<file path="src/rtl/pll_seq_pkg.sv">
// Shared types and defaults for the PLL lock sequencer: state encoding, output bundle, default timing constants.
// Pure declarations: no latency, no flow control.
package pll_seq_pkg;

  localparam int DEF_RST_PULSE_CYCLES    = 16;
  localparam int DEF_LOCK_TIMEOUT_CYCLES = 120000;
  localparam int DEF_LOCK_STABLE_CYCLES  = 1200;
  localparam int DEF_MAX_RETRIES         = 3;
  localparam int DEF_CNT_WIDTH           = 20;
  localparam int LOCK_LOSS_CNT_WIDTH     = 8;

  typedef enum logic [2:0] {
    ST_ASSERT_RST = 3'd0,
    ST_WAIT_LOCK  = 3'd1,
    ST_STABILIZE  = 3'd2,
    ST_RUN        = 3'd3,
    ST_FAIL       = 3'd4
  } state_e;

  typedef struct packed {
    logic pll_rst;
    logic sys_reset_n;
    logic locked;
    logic fail;
  } ctl_t;

  // Output levels that hold for the whole time the FSM sits in a state.
  function automatic ctl_t state_ctl(input state_e s);
    ctl_t c;
    c.pll_rst     = (s == ST_ASSERT_RST) || (s == ST_FAIL);
    c.sys_reset_n = (s == ST_RUN);
    c.locked      = (s == ST_RUN);
    c.fail        = (s == ST_FAIL);
    return c;
  endfunction

endpackage

</file>
<file path="src/rtl/sync_2ff.sv">
// Generic two-flop synchronizer for slow level signals crossing into clk.
// Latency: 2 clk cycles; no flow control, level in / level out.
module sync_2ff #(
  parameter int               WIDTH   = 1,
  parameter logic [WIDTH-1:0] RST_VAL = '0
) (
  input  logic             clk,
  input  logic             rst_n,
  input  logic [WIDTH-1:0] d,
  output logic [WIDTH-1:0] q
);

  logic [WIDTH-1:0] meta;

  always_ff @(posedge clk or negedge rst_n) begin
    if (!rst_n) begin
      meta <= RST_VAL;
      q    <= RST_VAL;
    end else begin
      meta <= d;
      q    <= meta;
    end
  end

endmodule

</file>
<file path="src/rtl/pll_lock_sequencer.sv">
// PLL supervisor on the reference clock: pulses PLL reset, waits for and qualifies LOCK, releases system reset, bounded retries.
// Outputs registered, updated on the deciding edge (pll_lock adds 2 sync cycles); no backpressure, soft_restart overrides every transition.
module pll_lock_sequencer
  import pll_seq_pkg::*;
#(
  parameter int  RST_PULSE_CYCLES    = DEF_RST_PULSE_CYCLES,
  parameter int  LOCK_TIMEOUT_CYCLES = DEF_LOCK_TIMEOUT_CYCLES,
  parameter int  LOCK_STABLE_CYCLES  = DEF_LOCK_STABLE_CYCLES,
  parameter int  MAX_RETRIES         = DEF_MAX_RETRIES,
  parameter int  CNT_WIDTH           = DEF_CNT_WIDTH,
  localparam int RETRY_W             = $clog2(MAX_RETRIES + 1)
) (
  input  logic                           clk,
  input  logic                           reset_n,
  input  logic                           soft_restart,
  input  logic                           pll_lock,
  output logic                           pll_rst,
  output logic                           sys_reset_n,
  output logic                           locked,
  output logic                           fail,
  output logic [RETRY_W-1:0]             retry_count,
  output logic [LOCK_LOSS_CNT_WIDTH-1:0] lock_loss_count,
  output logic [2:0]                     state_dbg
);

  localparam logic [CNT_WIDTH-1:0] PULSE_LAST   = CNT_WIDTH'(RST_PULSE_CYCLES - 1);
  localparam logic [CNT_WIDTH-1:0] TIMEOUT_LAST = CNT_WIDTH'(LOCK_TIMEOUT_CYCLES - 1);
  localparam logic [CNT_WIDTH-1:0] STABLE_LAST  = CNT_WIDTH'(LOCK_STABLE_CYCLES - 1);
  localparam logic [CNT_WIDTH-1:0] CNT_ONE      = CNT_WIDTH'(1);
  localparam logic [RETRY_W-1:0]   LAST_TRY     = RETRY_W'(MAX_RETRIES - 1);
  localparam logic [RETRY_W-1:0]   RETRY_ONE    = RETRY_W'(1);
  localparam logic [LOCK_LOSS_CNT_WIDTH-1:0] LOSS_ONE = LOCK_LOSS_CNT_WIDTH'(1);

  state_e                         state;
  logic [CNT_WIDTH-1:0]           cnt;
  ctl_t                           ctl;
  logic                           lock_s;
  state_e                         retry_dest;
  logic [LOCK_LOSS_CNT_WIDTH-1:0] loss_next;

  sync_2ff #(
    .WIDTH   (1),
    .RST_VAL (1'b0)
  ) u_lock_sync (
    .clk   (clk),
    .rst_n (reset_n),
    .d     (pll_lock),
    .q     (lock_s)
  );

  // Where a failed attempt lands: another reset pulse, or FAIL once the budget is spent.
  assign retry_dest = (retry_count == LAST_TRY) ? ST_FAIL : ST_ASSERT_RST;
  assign loss_next  = (lock_loss_count == '1) ? lock_loss_count : lock_loss_count + LOSS_ONE;

  always_ff @(posedge clk or negedge reset_n) begin
    if (!reset_n) begin
      state           <= ST_ASSERT_RST;
      cnt             <= '0;
      ctl             <= state_ctl(ST_ASSERT_RST);
      retry_count     <= '0;
      lock_loss_count <= '0;
    end else if (soft_restart) begin
      state       <= ST_ASSERT_RST;
      cnt         <= '0;
      ctl         <= state_ctl(ST_ASSERT_RST);
      retry_count <= '0;
    end else begin
      case (state)
        ST_ASSERT_RST: begin
          if (cnt == PULSE_LAST) begin
            state <= ST_WAIT_LOCK;
            cnt   <= '0;
            ctl   <= state_ctl(ST_WAIT_LOCK);
          end else begin
            cnt <= cnt + CNT_ONE;
          end
        end
        ST_WAIT_LOCK: begin
          if (lock_s) begin
            state <= ST_STABILIZE;
            cnt   <= '0;
            ctl   <= state_ctl(ST_STABILIZE);
          end else if (cnt == TIMEOUT_LAST) begin
            state       <= retry_dest;
            cnt         <= '0;
            ctl         <= state_ctl(retry_dest);
            retry_count <= retry_count + RETRY_ONE;
          end else begin
            cnt <= cnt + CNT_ONE;
          end
        end
        ST_STABILIZE: begin
          if (!lock_s) begin
            state       <= retry_dest;
            cnt         <= '0;
            ctl         <= state_ctl(retry_dest);
            retry_count <= retry_count + RETRY_ONE;
          end else if (cnt == STABLE_LAST) begin
            state       <= ST_RUN;
            cnt         <= '0;
            ctl         <= state_ctl(ST_RUN);
            retry_count <= '0;
          end else begin
            cnt <= cnt + CNT_ONE;
          end
        end
        ST_RUN: begin
          if (!lock_s) begin
            state           <= ST_ASSERT_RST;
            cnt             <= '0;
            ctl             <= state_ctl(ST_ASSERT_RST);
            lock_loss_count <= loss_next;
          end
        end
        ST_FAIL: begin
        end
        default: begin
          state <= ST_ASSERT_RST;
          cnt   <= '0;
          ctl   <= state_ctl(ST_ASSERT_RST);
        end
      endcase
    end
  end

  assign pll_rst     = ctl.pll_rst;
  assign sys_reset_n = ctl.sys_reset_n;
  assign locked      = ctl.locked;
  assign fail        = ctl.fail;
  assign state_dbg   = state;

endmodule

</file>
<file path="config.mk">
export PLATFORM = asap7
export DESIGN_NAME = pll_lock_sequencer
export DESIGN_NICKNAME = d
export VERILOG_FILES = /design/src/rtl/pll_seq_pkg.sv /design/src/rtl/sync_2ff.sv /design/src/rtl/pll_lock_sequencer.sv
export SDC_FILE = /design/constraint.sdc
export NUM_CORES = 1
export LEC_CHECK = 0
export BUFFER_PORTS_ARGS = -buffer_cell BUFx2_ASAP7_75t_R
export CELL_PAD_IN_SITES_DETAIL_PLACEMENT = 1
export CELL_PAD_IN_SITES_GLOBAL_PLACEMENT = 2
export CORE_MARGIN = 1
export CORE_UTILIZATION = 44
export CORNER = BC
export CTS_CLUSTER_SIZE = 8
export DETAILED_ROUTE_END_ITERATION = 16
export PLACE_DENSITY = 0.94
export SLEW_MARGIN = 30
export SYNTH_ARGS = -nofsm -noshare
export SYNTH_HDL_FRONTEND = slang
export SYNTH_SLANG_ARGS = --single-unit
</file>
<file path="constraint.sdc">
# times in ps, capacitances in fF
create_clock -name clk -period 450 [get_ports clk]
set_clock_uncertainty 5 [all_clocks]
set_input_delay 45 -clock clk [delete_from_list [all_inputs] [get_ports clk]]
set_output_delay 45 -clock clk [all_outputs]
set_load 1 [all_outputs]
</file>
### Word-level counts from Yosys, hierarchy flattened

Cells that the tools add are included.

| word-level totals | value |
|---|---|
| register bits after elaboration | 39 |

| cells by class | value |
|---|---|
| add/subtract/negate cells | 3 |
| equality and inequality tests | 18 |
| mux-type cells | 31 |
| bitwise gates (word level) | 3 |
| reductions and logical operators | 8 |

Operators with widths:

| operator | number |
|---|---|
| 20-bit two-way mux | 7 |
| 20-bit one-hot mux with 5 select lines | 1 |
| 4-bit two-way mux | 7 |
| 3-bit two-way mux | 8 |
| 20-bit by 1-bit adder with 20-bit output (second input constant) | 1 |
| 20-bit by 11-bit == test with 1-bit output (second input constant) | 1 |
| 20-bit by 17-bit == test with 1-bit output (second input constant) | 1 |
| 20-bit by 4-bit == test with 1-bit output (second input constant) | 1 |
| 4-bit one-hot mux with 5 select lines | 1 |
| 3-bit one-hot mux with 5 select lines | 1 |
| 3-bit inequality test (second input constant) | 4 |
| 2-bit two-way mux | 5 |
| 3-bit by 2-bit == test with 1-bit output (second input constant) | 3 |
| 8-bit by 1-bit adder with 8-bit output (second input constant) | 1 |
| 8-bit == test (second input constant) | 1 |
| 4-bit AND reduction | 2 |
| 3-bit == test (second input constant) | 2 |
| 3-bit zero test | 2 |
| 5-bit AND reduction | 1 |
| 4-bit by 3-bit inequality test with 1-bit output (second input constant) | 1 |
| 4-bit inequality test (second input constant) | 1 |
| 2-bit one-hot mux with 2 select lines | 1 |
| 3-bit by 1-bit == test with 1-bit output (second input constant) | 1 |
| 1-bit NOT | 3 |
| other kinds (6) | 6 |

### Longest topological paths before layout

Gate-level depths: netlist (run 1).

| depth | value |
|---|---|
| depth after elaboration | 8 |
| gate-level depth with buffers | 8 |
| depth with buffers taken out | 6 |

### Hierarchy

A second synthesis (run 1) with hierarchy kept.

| second synthesis, totals | value |
|---|---|
| cells, all modules | 212 |
| area total of the unflattened synthesis | 30.603 um^2 |

By module, submodules not included:

| module | instances | cells an instance | area each (um^2) |
|---|---|---|---|
| pll_lock_sequencer | 1 | 207 | 29.656 |
| sync_2ff | 1 | 5 | 0.948 |

### Worst setup path after synthesis (run 1)

No wires, ideal clock.

| timing | value |
|---|---|
| path kind | register -> register |
| from | reg cnt[1] |
| to | reg cnt[15] |
| arrival | 216.9 ps |
| data required time | 430.2 ps |
| path slack | 213.3 ps |
| cell stages (with the launch flop) | 8 |
| path buffers | 2 |
| cells stage by stage | DFFASRHQNx1 -> OR5x1 -> BUFx3 -> OR5x1 -> BUFx3 -> OR3x1 -> OAI21x1 -> OA211x2 |

| on the way | value |
|---|---|
| cells in the longest elaborated chain, start to end | 5 |
| elaborated cells between the ends (all ways) | 11 |

Ends and longest elaborated chain:

| item | line | RTL |
|---|---|---|
| from (decl) | pll_lock_sequencer.sv:35 | `logic [CNT_WIDTH-1:0] cnt;` |
| from (signal assigned) | pll_lock_sequencer.sv:75 | `cnt <= cnt + CNT_ONE;` |
| from (signal assigned) | pll_lock_sequencer.sv:89 | `cnt <= cnt + CNT_ONE;` |
| from (signal assigned) | pll_lock_sequencer.sv:104 | `cnt <= cnt + CNT_ONE;` |
| 20-bit by 1-bit adder with 20-bit output (tied with other cells) | pll_lock_sequencer.sv:75, pll_lock_sequencer.sv:89, pll_lock_sequencer.sv:104 |  |
| 20-bit two-way mux, on equally long branches | pll_lock_sequencer.sv:98, pll_lock_sequencer.sv:83 |  |
| 20-bit two-way mux, on equally long branches | pll_lock_sequencer.sv:93, pll_lock_sequencer.sv:79 |  |
| 20-bit one-hot mux with 5 select lines * | pll_lock_sequencer.sv:68 | `case (state)` |
| 20-bit two-way mux * | pll_lock_sequencer.sv:62 | `end else if (soft_restart) begin` |

Mark *: on every way between the ends. The rest lies on a longest branch, timed or not.
A chain may end at the register's enable or synchronous reset.

### Worst setup path after layout (run 1)

| timing | value |
|---|---|
| from | reg state[0], in the netlist state_dbg[0] |
| to | reg ctl (netlist bit fail) |

| on the way | value |
|---|---|
| cells in the longest elaborated chain, start to end | 3 |
| elaborated cells between the ends (all ways) | 13 |

Ends and longest elaborated chain:

| item | line | RTL |
|---|---|---|
| from (decl) | pll_lock_sequencer.sv:34 | `state_e state;` |
| from (signal assigned) | pll_lock_sequencer.sv:84 | `state <= retry_dest;` |
| from (signal assigned) | pll_lock_sequencer.sv:94 | `state <= retry_dest;` |
| 3-bit by 1-bit == test with 1-bit output (tied with other cells) | pll_lock_sequencer.sv:68 |  |
| 4-bit by 3-bit inequality test with 1-bit output (no line) (tied with other cells) | - |  |
| 5-bit AND reduction (no line) / 4-bit two-way mux (equally long branches) | - |  |
| to (signal assigned) | pll_lock_sequencer.sv:65 | `ctl <= state_ctl(ST_ASSERT_RST);` |
| to (signal assigned) | pll_lock_sequencer.sv:73 | `ctl <= state_ctl(ST_WAIT_LOCK);` |
| to (signal assigned) | pll_lock_sequencer.sv:82 | `ctl <= state_ctl(ST_STABILIZE);` |
| to (decl) | pll_lock_sequencer.sv:36 | `ctl_t ctl;` |

Several ways; a longest one is shown, not always the timed one.

==> results.py, run 1 <==
metrics = {
    "critical_path": {
        "crit_chain": "INVx1, OR3x2, AOI21x1, OR4x2, OR4x1, OAI21x1",
        "start_kind": "flip-flop",
        "reg2reg_slack_ps": 178,
        "crit_fanout": 24,
        "critPathSlowestCell": "OR4x2",
        "end_kind": "flip-flop",
        "cp.required_ps": 474,
        "r2r_end": "fail",
        "r2r_cells": 6,
        "slowest_delay_ps": 69,
        "rr_startpoint": "state_dbg[0]",
        "arrival_ps": 297,
        "critPathKind": "flip-flop to flip-flop",
        "path_delay_family": "simple AND/OR/NAND/NOR gates",
        "cp_num_buf_inv": 1,
    },
    "power": {
        "swShare_pct": 42.50,
        "seqPwrFrac_pct": 41.6,
        "ir_drop_v": 0.002427,
        "p_switching_mw": 0.1526,
        "p_leak_nw": 15.60,
        "p_per_area_mw_per_mm2": 10260,
        "power_frac_clock_pct": 18.6,
        "pwr-share-comb_pct": 39.8,
        "p_int_mw": 0.2064,
    },
    "timing": {
        "worst_pin_slew_ps": 129.4,
        "fin_crit_ps": 272.4,
        "hold_viol_final": 0,
        "setup_tns_ps": 0,
        "drv_slew": 0,
        "min_period_over_period_pct": 60.54,
        "slew_headroom_pct": 59.56,
        "finalSetupViolations": 0,
        "grt_setup_unrepaired": "false",
        "fmax_mhz": 3671,
    },
    "clock_tree": {
        "cts_buffers": 5,
        "h-tree-depth": 2,
        "cts.reportedPaths.clkPinSlew_ps": 30,
        "cts.repair.resized": 0,
        "cts_tree": "built",
        "root_buffer": "BUFx2",
        "cts.sinks": 37,
        "cts_buffer_depth": 2,
        "clk_latency_ps": 40,
    },
    "placement": {
        "gp_congestion": 0.5248,
        "dp_cells": 317,
        "placement.io_buffers": 20,
        "hpwlAfterDp_um": 413.7,
    },
    "worst_hold_path": {
        "hold_end": "u_lock_sync.meta",
        "worstHoldPathType": "input port to flip-flop",
        "min_from": "pll_lock",
        "hold_depth": 2,
    },
    "logic_synthesis": {
        "ys_seq_area_share_pct": 45.98,
        "ys_types": 32,
        "avgSynthCellArea_um2": 0.1439,
        "syn-cell-area_um2": 30.50,
        "ys_warn_count": 1,
        "syn_inst": 212,
        "ys_ff_latch": 37,
    },
    "grt": {
        "grt_pass1_wl_um": 933,
        "grt_pass1_vias": 2000,
        "grt_use_total_pct": 6.686,
        "grt_overflow": 0,
        "grt_max_degree": 38,
    },
    "cells_and_area": {
        "final_cells": 326,
        "fill_cells": 470,
        "postLayoutCoreUtil_pct": 52.29,
        "final_cell_mix": "DFFASRHQNx1 (37), TIEHIx1 (37), INVx1 (28), BUFx2 (26), OR3x1 (13)",
        "drive_gt1_share_pct": 24.06,
        "area_delta_synth_final_pct": 14.72,
        "nets": 269,
        "diodes": 0,
    },
    "route": {
        "via_count": 2072,
        "route.detailed.wl_per_inst_um": 1.709,
        "drc": 0,
        "drtIter0Drc": 52,
        "drt-pass1-iter-count": 2,
        "wl_m3_um": 291,
        "routed_wirelength_um": 557,
        "m4WireLength_um": 33,
        "ant_nets": 0,
        "vias_per_cell": 6.356,
        "drt-m2-wl_um": 212,
    },
    "floorplanning": {
        "initial_core_util_pct": 45.58,
        "fp.dieH_um": 10.33,
        "die_w_um": 10.33,
        "coreArea_um2": 66.92,
        "io_pins": 21,
        "die-area_um2": 106.6,
        "row_count": 30,
    },
    "job": {
        "maxCapViolations": 0,
    },
    "outcome": {
        "status": "complete, no violations",
    },
}
sequential cells by signal, indices dropped and copies added (netlist names):
signal,count
u_lock_sync.meta,1
sys_reset_n,1
pll_rst,1
cnt,20
retry_count,2
state_dbg,2
u_lock_sync.q,1
fail,1
lock_loss_count,8
what timing repair did:
action / in CTS / in global routing
hold buffers: 1 / 0
endpoints found under the hold margin: 1 / 0
setup buffers: 0 / 0
cell usage after synthesis:
cell	instances	share of area, %
NOR2x1	8	2.3
AND3x1	6	1.7
DFFASRHQNx1	37	46
INVx1	28	4.0
OR2x2	3	0.86
OR3x2	2	0.67
AO32x1	4	1.5
BUFx2	6	1.4
OR3x1	13	3.7
NAND2x1	11	3.2
AND3x2	1	0.33
OAI21x1	5	1.9
AO22x1	1	0.43
AND4x1	5	1.7
NAND3x1	1	0.53
OA21x2	4	1.3
MAJx2	1	0.43
INVx2	2	0.38
AND2x2	8	2.3
BUFx3	3	0.86
TIEHIx1	1	0.14
BUFx6f	2	0.96
AOI21x1	11	4.2
OR4x2	1	0.38
XNOR2x2	7	3.7
OR5x1	7	2.7
AND5x1	3	1.1
OA211x2	5	1.9
AO31x2	1	0.76
NOR3x1	4	2.1
AO21x1	12	3.4
OR4x1	9	3.0
final cells by class:
class,instances,area [um2],share of cell area (%)
Clock inverter,3,0.2624,0.7500
Multi-Input combinational cell,133,14.10,40.29
Timing Repair Buffer,21,1.531,4.375
Clock buffer,5,0.3645,1.042
Tie cell,37,1.618,4.625
Inverter,30,1.341,3.833
Tap cell,60,1.750,5.000
Sequential cell,37,14.03,40.08
cells by family (layout without fill, tap and decap cells):
| family | Yosys count | count (layout) | share of synthesized area [%] |
|---|---|---|---|
| other | 1 | 37 | 0.1434 |
| XOR/XNOR | 7 | 7 | 3.681 |
| AO/OA/AOI/OAI | 43 | 43 | 15.54 |
| AND/OR/NAND/NOR | 82 | 82 | 26.58 |
| adder cells (fa/ha/maj) | 1 | 1 | 0.4302 |
| flip-flops | 37 | 37 | 45.98 |
| buffers and inverters | 41 | 59 | 7.648 |
per-stage QoR:
step	setup slack, ps	total power [mW]	hold WS (ps)	instance area (um2)
2_1_floorplan	213.3	0.2701	14.21	32.08
3_3_place_gp	182.5	0.2942	26.26	34.29
3_5_place_dp	181.9	0.2958	26.45	34.29
4_1_cts	179.0	0.3616	6.158	34.99
5_1_grt	167.5	0.3743	4.342	34.99
6_report	177.6	0.3590	7.195	34.99
worst max-delay path by stage:
stage                     cells past startpoint  endpoint          from
after global routing                          6      fail  state_dbg[0]
final                                         6      fail  state_dbg[0]
after floorplan                               7   cnt[15]        cnt[1]
after CTS                                     6      fail  state_dbg[0]
after detailed placement                      6      fail  state_dbg[0]
after global placement                        6      fail  state_dbg[0]
layer usage:
metal	global-route usage [%]	share of wire, %
M2	14.26	38
M3	13.91	52
M4	1.609	5.9
M5	2.687	3.6
M6	0	0
M7	0	0
power by group through the flow:
stage	registers (mW)	logic [mW]	clock network (mW)
floorplan	0.142	0.128	0
global placement	0.151	0.143	0
detailed placement	0.152	0.144	0
CTS	0.149	0.144	0.0682
global route	0.152	0.151	0.0714
finish	0.149	0.143	0.0667
Power figures use the tool's default switching activity.
==> run 2: changes to the inputs <==
--- a/config.mk
+++ b/config.mk
@@ -9,11 +9,11 @@
 export CELL_PAD_IN_SITES_DETAIL_PLACEMENT = 1
 export CELL_PAD_IN_SITES_GLOBAL_PLACEMENT = 2
 export CORE_MARGIN = 1
-export CORE_UTILIZATION = 44
+export CORE_UTILIZATION = 37
 export CORNER = BC
 export CTS_CLUSTER_SIZE = 8
 export DETAILED_ROUTE_END_ITERATION = 16
-export PLACE_DENSITY = 0.94
+export PLACE_DENSITY = 0.85
 export SLEW_MARGIN = 30
 export SYNTH_ARGS = -nofsm -noshare
 export SYNTH_HDL_FRONTEND = slang
==> constraint.sdc (replaced) <==
# times in ps, capacitances in fF
create_clock -name clk -period 225 [get_ports clk]
set_clock_uncertainty 5 [all_clocks]
set_input_delay 22.5 -clock clk [delete_from_list [all_inputs] [get_ports clk]]
set_output_delay 22.5 -clock clk [all_outputs]
set_load 1 [all_outputs]
==> run 2 against run 1 <==
Effect of this change:
- the run now ends with hold timing, setup timing unresolved
- routed wire length is 8.4% higher
- utilization fell by 2.3 points
- via count increased by 13%
- hold slack got worse by 8.6 ps
- largest power group is now combinational cells
- highest routed layer unchanged
==> results.py, run 2 (same netlist as run 1, synthesis figures left out) <==
metrics = {
    "cells_and_area": {
        "final_cells": 384,
        "largest_reg_flops": 20,
        "multi_input_area_um2": 14.32,
        "area_delta_synth_final_pct": 31.65,
        "fill_cells": 561,
        "sequential_cell_area_um2": 14.03,
        "drive_gt1_share_pct": 37.74,
        "top_regs": "cnt x20, lock_loss_count x8",
        "regMostFlops": "cnt",
        "nets": 322,
        "postLayoutCoreUtil_pct": 49.97,
        "final_cell_mix": "BUFx3 (47), DFFASRHQNx1 (37), TIEHIx1 (37), BUFx2 (29), INVx1 (28)",
        "final_common_cell": "BUFx3",
        "diodes": 0,
    },
    "power": {
        "ir_drop_v": 0.005351,
        "p_leak_nw": 22.56,
        "p_per_area_mw_per_mm2": 20000,
        "finalPower_mw": 0.8032,
    },
    "placement": {
        "placement.io_buffers": 20,
        "dp_cells": 365,
        "hpwlAfterDp_um": 454.8,
        "gp_congestion": 0.5314,
        "dp_slack_ps": -6.110,
    },
    "route": {
        "vias_per_cell": 6.073,
        "drc": 0,
        "route.detailed.wl_per_inst_um": 1.573,
        "drtIter0Drc": 74,
        "ant_nets": 0,
        "via_count": 2332,
        "routed_wirelength_um": 604,
        "drt-pass1-iter-count": 2,
    },
    "critical_path": {
        "end_kind": "flip-flop",
        "r2r_end": "cnt[11]",
        "r2r_cells": 7,
        "critPathKind": "flip-flop to flip-flop",
        "arrival_ps": 255,
        "crit_fanout": 4,
        "start_kind": "flip-flop",
        "reg2reg_slack_ps": -6,
        "crit_chain": "OR5x1, BUFx3, OR3x1, OR2x2, OR5x1, NAND2x1, OA211x2",
        "critPathSlowestCell": "DFFASRHQNx1",
        "cp.required_ps": 249,
        "critPathMostFrequentCell": "OR5x1",
        "rr_startpoint": "cnt[4]",
        "slowest_delay_ps": 49,
    },
    "timing": {
        "setup_tns_ps": -20.94,
        "slew_headroom_pct": 61.52,
        "fmax_mhz": 4335,
        "finalSetupViolations": 7,
        "drv_slew": 0,
        "worst_slack_ps": -5.679,
        "grt_setup_unrepaired": "true",
        "worst_pin_slew_ps": 123.1,
        "hold_viol_final": 3,
        "min_period_over_period_pct": 102.5,
        "fin_crit_ps": 230.7,
        "fin_hold_ws_ps": -1.449,
    },
    "clock_tree": {
        "root_buffer": "BUFx2",
        "cts.sinks": 37,
        "cts_tree": "built",
        "h-tree-depth": 2,
        "clk_latency_ps": 39,
        "cts.reportedPaths.clkPinSlew_ps": 27,
        "cts_buffers": 5,
        "cts_buffer_depth": 2,
    },
    "floorplanning": {
        "die_w_um": 11.08,
        "fp.dieH_um": 11.08,
        "die-area_um2": 122.7,
        "coreArea_um2": 80.35,
        "row_count": 33,
        "io_pins": 21,
        "initial_core_util_pct": 37.96,
    },
    "job": {
        "maxCapViolations": 0,
    },
    "grt": {
        "grt_overflow": 0,
        "grt_pass1_vias": 2265,
        "grt_use_total_pct": 6.280,
        "grt_max_degree": 38,
        "grt_pass1_wl_mm": 1.034,
    },
    "worst_hold_path": {
        "worstHoldPathType": "input port to async pin",
    },
    "outcome": {
        "violations": "hold timing, setup timing",
        "status": "finished, violations left",
    },
}
## run 2: worst max path at each step
| stage | startpoint | end | slack [ps] | depth (start not counted) |
|---|---|---|---|---|
| 6_report | cnt[4] | cnt[11] | -6 | 7 |
| 5_1_grt | cnt[4] | cnt[10] | -10 | 7 |
| 4_1_cts | cnt[2] | cnt[11] | -3 | 7 |
| 3_5_place_dp | cnt[4] | cnt[11] | -6 | 7 |
| 3_3_place_gp | cnt[4] | cnt[11] | -1 | 7 |
| 2_1_floorplan | cnt[2] | cnt[15] | -8 | 7 |
## run 2: layout make-up
| type | instances | area share [%] |
|---|---|---|
| tie | 37 | 4.031 |
| clock buffer | 6 | 1.344 |
| multi-input combinational | 133 | 35.66 |
| clock inverter | 1 | 0.2179 |
| inverter | 30 | 3.341 |
| sequential | 37 | 34.93 |
| timing repair buffer | 74 | 15.69 |
| tap | 66 | 4.793 |
## run 2: repair_timing
action,4_1_cts,5_1_grt
setup endpoints to repair,8,13
setup buffers,5,2
pin swaps,4,6
hold buffers,4,0
cloned,0,1
gates resized for setup,2,2
hold endpoints to repair,2,0
## run 2: report_power, final
part	leakage, nW	switching, mW	internal [mW]
Clock	0.435	0.0834	0.0530
Combinational	18.2	0.181	0.201
Sequential	3.94	0.0478	0.237
Total	22.6	0.312	0.491
## run 2: critical path: cells and delay by family, from the launching register on
kind,cells,cell delay [ps]
buffers and inverters,1,19
flip-flops,1,49
AND/OR/NAND/NOR,5,128
AO/OA/AOI/OAI,1,19
## run 2: through the flow
stage,hold slack [ps],cell area (um2)
floorplan,-8.292,32.27
global placement,18.96,38.45
detailed placement,18.90,38.45
CTS,0.3963,39.88
global route,0.4632,40.15
finish,-1.449,40.15
## run 2: metal layers
metal	wire length, um	vias to the layer above	track usage (%)
M1	-	913	-
M2	247	1314	14.46
M3	309	88	13.01
M4	33	17	1.314
M5	14	0	1.741
M6	0	0	0
M7	0	-	0
